==> config.mk <==
export PLATFORM = asap7
export DESIGN_NAME = regfile_wb_scheduler
export DESIGN_NICKNAME = d
export VERILOG_FILES = /design/src/rtl/rf_ctrl_pkg.sv /design/src/rtl/rr_arb2.sv /design/src/rtl/regfile_wb_scheduler.sv
export SDC_FILE = /design/constraint.sdc
export NUM_CORES = 1
export LEC_CHECK = 0
export ABC_AREA = 1
export BUFFER_PORTS_ARGS = -buffer_cell BUFx2_ASAP7_75t_R
export CAP_MARGIN = 10
export CORE_ASPECT_RATIO = 0.75
export CORE_MARGIN = 1.2
export CORE_UTILIZATION = 45
export CORNER = TC
export CTS_BUF_LIST = BUFx16f_ASAP7_75t_R
export DETAILED_ROUTE_END_ITERATION = 10
export GPL_TIMING_DRIVEN = 0
export PLACE_DENSITY = 0.8
export SLEW_MARGIN = 20
export SYNTH_ARGS = -nofsm -noshare
export SYNTH_HDL_FRONTEND = slang
export SYNTH_SLANG_ARGS = --single-unit
==> constraint.sdc <==
# times in ps, capacitances in fF
create_clock -name clk -period 380 [get_ports clk]
set_input_delay 76 -clock clk [delete_from_list [all_inputs] [get_ports clk]]
set_output_delay 76 -clock clk [all_outputs]
set_load 2 [all_outputs]
==> src/rtl/rf_ctrl_pkg.sv <==
// rf_ctrl_pkg: shared register-file control constants and writeback source encoding
package rf_ctrl_pkg;
   localparam int XLEN   = 32;
   localparam int NREGS  = 32;
   localparam int REG_AW = 5;
   typedef enum logic {WB_ALU = 1'b0, WB_LSU = 1'b1} wb_src_e;
endpackage

==> src/rtl/rr_arb2.sv <==
// rr_arb2: two-way round-robin arbiter, bit 0 = ALU, bit 1 = LSU, pointer holds the last winner
module rr_arb2
   import rf_ctrl_pkg::*;
(
   input  logic       clk,
   input  logic       rst,
   input  logic [1:0] req,
   input  logic       adv,
   output logic [1:0] gnt
);
   wb_src_e last;
   // a lone requester wins; on a tie the side not granted last time wins
   always_comb begin
      gnt[1] = req[1] && (!req[0] || last == WB_ALU);
      gnt[0] = req[0] && !gnt[1];
   end
   // remember who won the most recent accepted transfer
   always_ff @(posedge clk or negedge rst)
      if (!rst) last <= WB_ALU;
      else if (adv) last <= gnt[1] ? WB_LSU : WB_ALU;
endmodule

==> src/rtl/regfile_wb_scheduler.sv <==
// regfile_wb_scheduler: ALU/LSU writeback arbitration, registered write port and busy scoreboard; RF_WB_FWD_EN adds write-port forwarding
module regfile_wb_scheduler
   import rf_ctrl_pkg::*;
(
   input  logic              clk,
   input  logic              rst,
   input  logic              iss_valid,
   input  logic [REG_AW-1:0] iss_rd,
   input  logic [REG_AW-1:0] chk_rs1,
   input  logic [REG_AW-1:0] chk_rs2,
   output logic              stall,
   input  logic              alu_valid,
   output logic              alu_ready,
   input  logic [REG_AW-1:0] alu_rd,
   input  logic [XLEN-1:0]   alu_data,
   input  logic              lsu_valid,
   output logic              lsu_ready,
   input  logic [REG_AW-1:0] lsu_rd,
   input  logic [XLEN-1:0]   lsu_data,
   output logic              rf_we,
   output logic [REG_AW-1:0] rf_waddr,
   output logic [XLEN-1:0]   rf_wdata,
`ifdef RF_WB_FWD_EN
   output logic              fwd1_hit,
   output logic              fwd2_hit,
   output logic [XLEN-1:0]   fwd_data,
`endif
   output logic [NREGS-1:0]  busy,
   output logic              wb_err
);
   logic [1:0]        gnt;
   logic              xfer, issue, raw1, raw2;
   logic [REG_AW-1:0] wb_rd;
   logic [XLEN-1:0]   wb_data;
   logic [NREGS-1:0]  busy_nxt;

   rr_arb2 u_arb (
      .clk (clk),
      .rst (rst),
      .req ({lsu_valid, alu_valid}),
      .adv (xfer),
      .gnt (gnt)
   );

   assign alu_ready = gnt[0];
   assign lsu_ready = gnt[1];
   assign xfer      = |gnt;
   assign wb_rd     = gnt[1] ? lsu_rd : alu_rd;
   assign wb_data   = gnt[1] ? lsu_data : alu_data;

`ifdef RF_WB_FWD_EN
   assign fwd1_hit = rf_we && rf_waddr == chk_rs1 && chk_rs1 != '0;
   assign fwd2_hit = rf_we && rf_waddr == chk_rs2 && chk_rs2 != '0;
   assign fwd_data = rf_wdata;
   assign raw1     = busy[chk_rs1] && chk_rs1 != '0 && !fwd1_hit;
   assign raw2     = busy[chk_rs2] && chk_rs2 != '0 && !fwd2_hit;
`else
   assign raw1     = busy[chk_rs1] && chk_rs1 != '0;
   assign raw2     = busy[chk_rs2] && chk_rs2 != '0;
`endif

   assign stall = raw1 || raw2 || (iss_valid && busy[iss_rd] && iss_rd != '0);
   assign issue = iss_valid && !stall && iss_rd != '0;

   // clear the register being written this cycle, then set the new destination so set wins
   always_comb begin
      busy_nxt = busy;
      if (rf_we) busy_nxt[rf_waddr] = 1'b0;
      if (issue) busy_nxt[iss_rd] = 1'b1;
      busy_nxt[0] = 1'b0;
   end

   // scoreboard register
   always_ff @(posedge clk or negedge rst)
      if (!rst) busy <= '0;
      else busy <= busy_nxt;

   // write-port register; x0 transfers are accepted but never written
   always_ff @(posedge clk or negedge rst)
      if (!rst) begin
         rf_we    <= 1'b0;
         rf_waddr <= '0;
         rf_wdata <= '0;
      end else begin
         rf_we <= xfer && wb_rd != '0;
         if (xfer) begin
            rf_waddr <= wb_rd;
            rf_wdata <= wb_data;
         end
      end

   // sticky flag for a writeback to a register nobody was waiting on
   always_ff @(posedge clk or negedge rst)
      if (!rst) wb_err <= 1'b0;
      else if (xfer && wb_rd != '0 && !busy[wb_rd]) wb_err <= 1'b1;
endmodule
-- Word-level counts from Yosys, hierarchy flattened
Cells that the tools add are included.
- flip-flop bits (word level): 71
- bits in latches: 0
- bits in writable memories: 0
- bits in read-only memories: 0
- input bits: 94
- output and inout bits: 74
- logic and storage cells: 58
- memories: 0
- $add $sub $neg: 0
- $mul: 0
- divide/modulo/power cells: 0
- magnitude comparators: 7
- eq/ne operators: 0
- shift operators: 0
- mux-type cells: 17
- bitwise gates (word level): 4
- reductions and logical operators: 24
- operators by type and width (kind ; number):
    two-way mux 32 bit ; 3
    AND 32 bit ; 1
    NOT 32 bit ; 1
    OR 32 bit ; 1
    less-than comparator 5 x 6 -> 1 bit, second input constant ; 5
    binary-select mux 1 bit (select 5 bit) ; 4
    nonzero test 5 bit ; 4
    logical AND 1 bit ; 12
    demux 1 bit (select 5 bit) ; 2
    >= comparator 5 x 1 -> 1 bit, second input constant ; 2
    two-way mux 1 bit ; 7
    two-way mux 5 bit ; 1
    zero test 1 bit ; 4
    logical OR 1 bit ; 3
    OR reduction 2 bit ; 1
    NOT 1 bit ; 1

-- Longest topological paths before layout
Gate-level depths: netlist of the first run.
- depth in word-level cells: 9
- depth in mapped cells: 12

-- By module
A second synthesis of the first run with hierarchy kept.
- cell total of the unflattened synthesis: 655
- area total of the unflattened synthesis: 82.085 µm²
- modules (own cells, without submodules) (module ; instances ; cells an instance ; area each (µm²) ; sequential area each (µm²)):
    regfile_wb_scheduler ; 1 ; 646 ; 81.050 ; 26.536
    rr_arb2 ; 1 ; 9 ; 1.035 ; 0.379

-- Least setup slack after synthesis of the first run
OpenSTA, ideal clock, no wires.
- path kind: input-to-output
- from: input iss_rd[1]
- to: output stall
- data arrival time: 243.6 ps
- slack: 60.4 ps
- stages on the path: 10
- path buffers: 1
- path through: BUFx6f INVx6 NAND2x2 OAI22x1 OAI21x1 NAND2x1 NOR2x1 AOI21x1 NOR2x2 NAND2x1
- cells in the longest elaborated chain, start to end: 5
- elaborated cells on any way between the ends: 6
- ends and longest elaborated chain (what ; line ; source):
    from (decl) ; regfile_wb_scheduler.sv:8 ; input logic [REG_AW-1:0] iss_rd,
    binary-select mux 1 bit (select 5 bit) ; regfile_wb_scheduler.sv:62 ; assign stall = raw1 || raw2 || (iss_valid && busy[iss_rd] && iss_rd != '0);
    two-way mux 1 bit (implied by the code) ; regfile_wb_scheduler.sv:62 ;
    logical AND 1 bit ; regfile_wb_scheduler.sv:62 ;
    logical AND 1 bit * ; regfile_wb_scheduler.sv:62 ;
    logical OR 1 bit * ; regfile_wb_scheduler.sv:62 ;
    to (decl) ; regfile_wb_scheduler.sv:11 ; output logic stall,
Every way passes the cells marked *; elsewhere a longest branch is shown, timed or not. The select of a mux whose other input is x is not followed.

-- Worst setup path in the final report of the first run
- from: input chk_rs1[1]
- to: output stall
- cells in the longest elaborated chain, start to end: 5
- elaborated cells on any way between the ends: 6
- ends and longest elaborated chain (what ; line ; source):
    from (decl) ; regfile_wb_scheduler.sv:9 ; input logic [REG_AW-1:0] chk_rs1,
    binary-select mux 1 bit (select 5 bit) ; regfile_wb_scheduler.sv:58 ; assign raw1 = busy[chk_rs1] && chk_rs1 != '0;
    two-way mux 1 bit (implied by the code) ; regfile_wb_scheduler.sv:58 ;
    logical AND 1 bit * ; regfile_wb_scheduler.sv:58 ;
    logical OR 1 bit * (2 in a row) ; regfile_wb_scheduler.sv:62 ;
Marked as above.

==> metrics.yaml, run 1 <==
power_and_ir_drop:
  power.switching_mw: 0.5249
  seqPwrFrac: 0.298
  peakVddDrop_mv: 5.252
  p_leak_nw: 72.72
  p_int_mw: 0.7230
  p_comb_frac: 0.485
  power_density_mw_per_mm2: 12040
  clkPwrFrac: 0.217
  power_mw: 1.248
  swShare: 0.4206
clock_network:
  clock_sinks: 71
  htree_levels: 3
  holdBufCountCts: 0
  clkTransAtPathRegs_ps: 11
  numCtsBuffers: 9
  insertion_delay_ps: 48
  cts_root_buffer: "BUFx16f"
  cts_buffer_depth: 2
  cts_tree: "built"
timing:
  holdWs_ps: 43.79
  rsz0062_at_grt: "yes"
  drv_slew: 0
  fin_crit_ps: 373.2
  min_period_over_period: 0.9820
  fin_ws_ps: 6.836
  fmax_ghz: 2.680
  fin_worst_skew_ps: 3.584
  slew_headroom: 0.6469
  worst_pin_slew_ps: 113.0
  setup_viol: 0
  fin_tns_setup_ps: 0
  hold_viol: 0
worst_setup_path:
  cp.required_ps: 304
  critPathLaunchType: "primary input"
  cp_max_fo: 9
  cp-end-kind: "output port"
  path_class: "in2out"
  cp.arrival_ps: 297
floorplanning:
  io_pins: 168
  start_util: 0.4620
  fp-row-count: 42
  chipHeight_um: 13.97
  dieArea_um2: 249.1
  die_w_um: 17.83
  core_um2: 173.9
worst_hold_path:
  hold_path_class: "in2async"
cells_and_area:
  postLayoutCellArea_um2: 103.6
  antenna_cells: 0
  final_cell_mix: "BUFx2 (178), OAI21x1 (94), INVx1 (84)"
  instances_no_fill: 986
  syn_to_final_growth_pct: 28.98
  final_nets: 991
  final_layout_size_suffix_gt1_frac: 0.3392
  layout_commonest_cell: "BUFx2"
  final_util: 0.5959
  n_fill_cell: 917
drt:
  avgRoutedWirePerCell_um: 2.385
  drc: 0
  vias: 7411
  antenna_left: 0
  wl_um: 2352
  first_pass_iters: 6
  drt-initial-drc-count: 253
  via_per_inst: 7.516
synth:
  syn_area_per_cell_um2: 0.1275
  synth_warnings: 1
  syn_inst: 630
  synth_area_um2: 80.35
  ys_types: 29
  synth_seq_cells: 71
  yosysSeqAreaShare: 0.3350
placement:
  place_congestion: 0.5987
  preCtsSetupSlack_ps: 5.185
  port_buffers: 161
  dp_cells: 946
  placed_area_um2: 97.93
  dp_hpwl_um: 1815
global_route:
  grt_overflow_total: 0
  grt_pass1_wl_um: 3510
  grt_max_degree: 38
  grt_usage: 0.1107
  first_global_vias: 6503
run_status:
  outcome: "completed"
job:
  drv_cap: 0
==> registers in the layout, summed over array words and instances (netlist names) <==
| name | cells |
|---|---|
| u_arb.last | 1 |
| wb_err | 1 |
| busy | 31 |
| rf_we | 1 |
| rf_waddr | 5 |
| rf_wdata | 32 |
==> cells in the mapped netlist <==
master | instances | area (um^2)
OR3x1 | 32 | 2.799
INVx2 | 11 | 0.6415
INVx6 | 1 | 0.1166
NAND3x2 | 1 | 0.2916
NAND2x2 | 7 | 1.021
TIELOx1 | 1 | 0.04374
INVx3 | 3 | 0.2187
TIEHIx1 | 1 | 0.04374
BUFx4f | 3 | 0.3499
AO221x1 | 32 | 4.666
BUFx2 | 19 | 1.385
NOR2x1 | 28 | 2.449
BUFx3 | 2 | 0.1750
NOR3x1 | 1 | 0.1604
NAND2x1 | 21 | 1.837
OAI22x1 | 15 | 2.187
DFFASRHQNx1 | 71 | 26.91
NOR2x2 | 4 | 0.5832
INVx1 | 89 | 3.893
AND3x1 | 58 | 5.074
AO21x1 | 56 | 4.899
BUFx6f | 8 | 1.166
BUFx12f | 3 | 0.7873
OA21x2 | 23 | 2.347
AOI21x1 | 28 | 3.266
INVx8 | 1 | 0.1458
AND2x2 | 12 | 1.050
OAI21x1 | 94 | 10.96
AOI211x1 | 5 | 0.8748
==> timing repair <==
| action | in CTS | in global routing |
|---|---|---|
| gates resized for setup | 3 | 4 |
| pin swaps | 3 | 4 |
| setup endpoints to repair | 1 | 1 |
| setup buffers | 11 | 13 |
==> final timing paths <==
path	from	end	slack [ps]	cells past startpoint
max in group asynchronous	rst	rf_wdata[28]$_DFFE_PN0P_	253	2
max reg2reg	busy[11]$_DFF_PN0_	busy[25]$_DFF_PN0_	43	13
min	rst	busy[17]$_DFF_PN0_	44	1
min reg2reg	wb_err$_DFFE_PN0P_	wb_err$_DFFE_PN0P_	56	1
max	chk_rs1[1]	stall	7	10
min in group clk	lsu_data[24]	rf_wdata[24]$_DFFE_PN0P_	52	2
==> power groups by stage <==
stage	clock, mW	sequential (mW)	combinational [mW]
2_1_floorplan	0	0.357	0.390
3_3_place_gp	0	0.384	0.527
3_5_place_dp	0	0.384	0.532
4_1_cts	0.272	0.373	0.569
5_1_grt	0.280	0.373	0.631
6_report	0.271	0.371	0.606
==> layer usage <==
layer | vias up | GRT usage | wire (um)
M7 | - | 0 | 0
M2 | 3899 | 0.2689 | 823
M1 | 2641 | - | -
M3 | 733 | 0.1984 | 1012
M4 | 138 | 0.04009 | 372
M6 | 0 | 0 | 0
M5 | 0 | 0.03715 | 143
==> final cells by class <==
class                           count  area (um^2)  area share
Multi-Input combinational cell    417        44.53      0.4297
Inverter                          105        5.088     0.04910
Buffer                             35        3.864     0.03728
Clock inverter                      7       0.5103    0.004924
Sequential cell                    71        26.91      0.2597
Timing Repair Buffer              186        14.24      0.1375
Clock buffer                        9        2.887     0.02786
Tie cell                           72        3.149     0.03039
Tap cell                           84        2.449     0.02364
==> cells by family after synthesis <==
family	share of synthesized area
other cells	0.001089
compound gates	0.3635
flops	0.3350
simple gates	0.1900
buf+inv	0.1105
==> worst max-delay path: stages <==
cell and delay [ps]:
BUFx2 26, INVx1 40, OA21x2 33, OAI21x1 12
AOI21x1 16, OAI21x1 14, AOI21x1 18, NOR2x2 20
NAND2x1 18, BUFx3 21
Power figures use the tool's default switching activity.
==> inputs of run 2 (changes only) <==
--- a/config.mk
+++ b/config.mk
@@ -15,7 +15,7 @@
 export CTS_BUF_LIST = BUFx16f_ASAP7_75t_R
 export DETAILED_ROUTE_END_ITERATION = 10
 export GPL_TIMING_DRIVEN = 0
-export PLACE_DENSITY = 0.8
+export PLACE_DENSITY = 0.71
 export SLEW_MARGIN = 20
 export SYNTH_ARGS = -nofsm -noshare
 export SYNTH_HDL_FRONTEND = slang
==> run 2 against run 1 <==
- register-to-register slack better by 6 ps
- largest cell class unchanged
- via count decreased by 0.23%
- die area unchanged
- maximum frequency is 1.3% lower
- core utilization hardly changed
- critical path type is now reg2out
- sequential power about the same
- cell area hardly changed
- combinational power up 2%
- first-iteration DRC count decreased by 36%
==> metrics.yaml, run 2 (synthesis gave the netlist of run 1 again) <==
cells_and_area:
  largest_reg_flops: 32
  n_fill_cell: 954
  largest-register: "rf_wdata"
  instances_no_fill: 985
  antenna_cells: 0
  final_nets: 990
  top_regs: "rf_wdata (32), busy (31), rf_waddr (5)"
  layout_commonest_cell: "BUFx2"
  final_cell_mix: "BUFx2 (178), OAI21x1 (94), INVx1 (86)"
  final_layout_size_suffix_gt1_frac: 0.3352
  syn_to_final_growth_pct: 28.89
worst_hold_path:
  hold_path_class: "in2reg"
  hold_start: "lsu_data[19]"
  hold_path_end: "rf_wdata[19]$_DFFE_PN0P_"
  holdPathStages: 2
drt:
  avgRoutedWirePerCell_um: 2.444
  drc: 0
  drt-initial-drc-count: 162
  first_pass_iters: 4
  vias: 7394
  antenna_left: 0
  via_per_inst: 7.507
  wl_um: 2407
worst_setup_path:
  cp.required_ps: 304
  path_class: "reg2out"
  slowest_stage: "DFFASRHQNx1"
  crit_top_cell: "NOR2x1"
  ff2ff_setup_slack_ps: 49
  r2r_start: "u_arb.last$_DFFE_PN0P_"
  cp.arrival_ps: 302
  critPathLaunchType: "flop"
  path_cells: "BUFx3 -> AO21x1 -> AOI21x1 -> OAI21x1 -> NOR2x1 -> NOR2x1 -> NOR2x1 -> NOR2x2 -> NAND2x1 -> BUFx3"
  cp-end-kind: "output port"
  worstRegToRegCells: 11
  r2r-end: "wb_err$_DFFE_PN0P_"
  cp_max_fo: 3
  cp_slowest_stage_delay_ps: 69
timing:
  holdWs_ps: 50.10
  fin_crit_ps: 378.2
  setup_viol: 0
  worst_pin_slew_ps: 232.7
  min_period_over_period: 0.9952
  hold_viol: 0
  fmax_ghz: 2.644
  drv_slew: 0
  slew_headroom: 0.2729
  fin_worst_skew_ps: 5.679
  rsz0062_at_grt: "yes"
job:
  drv_cap: 0
floorplanning:
  fp-row-count: 42
  start_util: 0.4620
  die_w_um: 17.83
  io_pins: 168
  dieArea_um2: 249.1
  chipHeight_um: 13.97
  core_um2: 173.9
placement:
  port_buffers: 161
  dp_cells: 945
  place_congestion: 0.5723
  dp_hpwl_um: 1877
power_and_ir_drop:
  power_density_mw_per_mm2: 12180
  p_leak_nw: 72.27
  power_mw: 1.261
  peakVddDrop_mv: 5.361
clock_network:
  numCtsBuffers: 9
  clock_sinks: 71
  cts_buffer_depth: 2
  cts_tree: "built"
  htree_levels: 3
  clkTransAtPathRegs_ps: 12
  insertion_delay_ps: 49
  holdBufCountCts: 0
  cts_root_buffer: "BUFx16f"
global_route:
  grt_usage: 0.1144
  grt_overflow_total: 0
  grt_max_degree: 72
  grt_pass1_wl_um: 3655
  first_global_vias: 6789
run_status:
  outcome: "completed"
==> run 2: timing repair <==
item | in CTS | in global routing
endpoints found under the hold margin | 0 | 0
gates resized for setup | 1 | 3
setup buffers | 14 | 10
pin swaps | 0 | 6
setup endpoints to repair | 1 | 1
==> run 2: metrics by stage <==
stage	setup TNS [ps]	cell area, um^2	worst slack (ps)	utilization
after floorplan	0	83.41	60.43	-
after global placement	0	97.60	9.753	0.5612
after detailed placement	0	97.61	7.528	0.5613
after CTS	0	102.6	0.3386	0.5902
after global routing	-6.883	103.6	-6.883	0.5955
final	0	103.6	1.813	0.5955
==> run 2: final cells by class <==
type                       count  area [um^2]  area share
buffer                        35        3.864     0.03731
clock buffer                   9        2.887     0.02788
clock inverter                 7       0.7873    0.007602
inverter                     105        5.059     0.04885
multi-input combinational    417        44.47      0.4294
sequential                    71        26.91      0.2599
tap                           84        2.449     0.02365
tie                           72        3.149     0.03041
timing repair buffer         185        13.98      0.1350
==> run 2: per-layer routing <==
layer / vias to the layer above / global-route usage / routed length (um)
M2: 3920 / 0.2713 / 877
M3: 697 / 0.2089 / 1049
M7: - / 0 / 0
M1: 2639 / - / -
M5: 0 / 0.03567 / 132
M4: 138 / 0.04646 / 348
M6: 0 / 0 / 0
==> run 2: how the worst max path moves through the flow <==
stage | start | to | slack, ps | depth (start not counted)
after floorplan | iss_rd[1] | stall | 60 | 10
after global placement | chk_rs1[1] | stall | 10 | 10
after detailed placement | chk_rs1[1] | stall | 8 | 10
after CTS | busy[6]$_DFF_PN0_ | stall | 0.3 | 9
after global routing | busy[24]$_DFF_PN0_ | stall | -7 | 10
final | busy[24]$_DFF_PN0_ | stall | 2 | 10
==> run 2: critical path, delay by kind of cell, from the launching register on <==
kind	cells	cell delay (ps)
AO/OA/AOI/OAI	3	52
buffers and inverters	2	52
flip-flops	1	69
AND/OR/NAND/NOR	5	80
==> run 2: where the power goes <==
part | total [mW] | internal, mW | switching (mW)
sequential | 0.369 | 0.286 | 0.0834
clock | 0.276 | 0.170 | 0.106
combinational | 0.616 | 0.272 | 0.344
total | 1.26 | 0.728 | 0.533
==> inputs of run 3 (changes only) <==
--- a/config.mk
+++ b/config.mk
@@ -8,14 +8,16 @@
 export ABC_AREA = 1
 export BUFFER_PORTS_ARGS = -buffer_cell BUFx2_ASAP7_75t_R
 export CAP_MARGIN = 10
+export CELL_PAD_IN_SITES_DETAIL_PLACEMENT = 1
+export CELL_PAD_IN_SITES_GLOBAL_PLACEMENT = 2
 export CORE_ASPECT_RATIO = 0.75
 export CORE_MARGIN = 1.2
-export CORE_UTILIZATION = 45
+export CORE_UTILIZATION = 34
 export CORNER = TC
 export CTS_BUF_LIST = BUFx16f_ASAP7_75t_R
 export DETAILED_ROUTE_END_ITERATION = 10
 export GPL_TIMING_DRIVEN = 0
-export PLACE_DENSITY = 0.71
+export PLACE_DENSITY_LB_ADDON = 0.1
 export SLEW_MARGIN = 20
 export SYNTH_ARGS = -nofsm -noshare
 export SYNTH_HDL_FRONTEND = slang
==> run 3 against run 2 <==
- power grew 1.7%
- cell count increased by 2.1%
- die area is 27% higher
- combinational power up 3.7%
- cell area increased by 1.3%
- critical endpoint unchanged
==> metrics.yaml, run 3 (synthesis gave the netlist of run 1 again) <==
global_route:
  first_global_vias: 6983
  grt_overflow_total: 0
  grt_pass1_wl_um: 4032
  grt_usage: 0.1030
  grt_max_degree: 36
cells_and_area:
  n_fill_cell: 1596
  final_cell_mix: "BUFx2 (178), OAI21x1 (94), INVx1 (84)"
  seq_area_um2: 26.91
  top_regs: "rf_wdata (32), busy (31), rf_waddr (5)"
  final_nets: 999
  syn_to_final_growth_pct: 30.54
  final_layout_size_suffix_gt1_frac: 0.3440
  multiInputGateArea_um2: 44.47
  layout_commonest_cell: "BUFx2"
  largest-register: "rf_wdata"
  postLayoutCellArea_um2: 104.9
  antenna_cells: 0
  largest_reg_flops: 32
drt:
  vias: 7341
  drc: 0
  avgRoutedWirePerCell_um: 2.727
  via_per_inst: 7.297
  dr_wl_m4_um: 279
  drt-initial-drc-count: 177
  first_pass_iters: 4
  m2Wirelength_um: 1137
  wl_um: 2743
  m3_length_um: 1173
  antenna_left: 0
worst_setup_path:
  ff2ff_setup_slack_ps: 45
  path_class: "reg2out"
  r2r_start: "u_arb.last$_DFFE_PN0P_"
  r2r-end: "wb_err$_DFFE_PN0P_"
  cp.required_ps: 304
  cp_max_fo: 2
  critPathLaunchType: "flop"
  cp-end-kind: "output port"
  worstRegToRegCells: 11
  cp.arrival_ps: 301
timing:
  hold_viol: 0
  fin_crit_ps: 377.2
  fmax_ghz: 2.651
  setup_viol: 0
  rsz0062_at_grt: "yes"
  fin_tns_setup_ps: 0
  drv_slew: 0
  fin_worst_skew_ps: 5.784
  fin_ws_ps: 2.782
  min_period_over_period: 0.9927
  slew_headroom: 0.6737
  worst_pin_slew_ps: 104.4
floorplanning:
  core_um2: 228.8
  dieArea_um2: 316.6
  start_util: 0.3511
  fp-row-count: 48
  chipHeight_um: 15.71
  die_w_um: 20.15
  io_pins: 168
clock_network:
  holdBufCountCts: 0
  clock_sinks: 71
  clkTransAtPathRegs_ps: 11
  cts_root_buffer: "BUFx16f"
  htree_levels: 3
  cts_buffer_depth: 2
  insertion_delay_ps: 49
  numCtsBuffers: 9
  cts_tree: "built"
placement:
  place_congestion: 0.5678
  placed_area_um2: 98.60
  preCtsSetupSlack_ps: 1.580
  port_buffers: 161
  dp_hpwl_um: 2126
run_status:
  outcome: "completed"
job:
  drv_cap: 0
power_and_ir_drop:
  p_leak_nw: 73.98
  power_density_mw_per_mm2: 12230
  peakVddDrop_mv: 4.374
worst_hold_path:
  hold_path_class: "in2async"
-- run 3: power breakdown --
part | total, mW | internal [mW] | switching (mW)
Clock | 0.270 | 0.168 | 0.102
Sequential | 0.374 | 0.286 | 0.0883
Combinational | 0.639 | 0.286 | 0.353
-- run 3: area by class of cell --
| cell class | instances | area share |
|---|---|---|
| Timing Repair Buffer | 194 | 0.1453 |
| Tie cell | 72 | 0.03002 |
| Inverter | 105 | 0.04851 |
| Multi-Input combinational cell | 417 | 0.4240 |
| Tap cell | 96 | 0.02669 |
| Clock buffer | 9 | 0.02752 |
| Buffer | 35 | 0.03684 |
| Sequential cell | 71 | 0.2566 |
| Clock inverter | 7 | 0.004587 |
-- run 3: how the worst max path moves through the flow --
stage	startpoint	endpoint	slack (ps)	cells after the start
detailed placement	chk_rs1[1]	stall	2	10
floorplan	iss_rd[1]	stall	60	10
global route	busy[15]$_DFF_PN0_	stall	-5	10
global placement	chk_rs1[1]	stall	6	10
finish	busy[16]$_DFF_PN0_	stall	3	10
CTS	busy[16]$_DFF_PN0_	stall	0.1	10
-- run 3: worst max-delay path: stages, from the launching register on --
cell and delay (ps):
DFFASRHQNx1 72, BUFx6f 28, AO21x1 22, AOI21x1 14
NOR2x1 17, OAI21x1 15, NOR2x1 14, NOR2x1 18
NOR2x2 18, NAND2x1 13, BUFx3 21
-- run 3: what timing repair did --
item | CTS | global route
gates resized for setup | 3 | 3
endpoints found under the setup margin | 1 | 1
setup buffers | 22 | 9
cloned | 0 | 0
pin swaps | 0 | 4
-- run 3: per-stage QoR --
step	std cells	util	total power, mW	hold slack, ps
final	1006	0.4583	1.283	18.70
after global routing	1006	0.4583	1.328	17.80
after CTS	997	0.4547	1.265	18.03
after detailed placement	959	0.4309	0.9396	56.35
after global placement	957	0.4280	0.9317	57.85
after floorplan	700	-	0.7471	53.56
-- run 3: per-layer routing --
| metal | GRT usage | vias up | share of wire |
|---|---|---|---|
| M7 | 0 | - | 0 |
| M6 | 0 | 0 | 0.00073 |
| M5 | 0.03256 | 2 | 0.055 |
| M4 | 0.03592 | 121 | 0.10 |
| M3 | 0.1842 | 509 | 0.43 |
| M2 | 0.2531 | 4052 | 0.41 |
| M1 | - | 2657 | - |
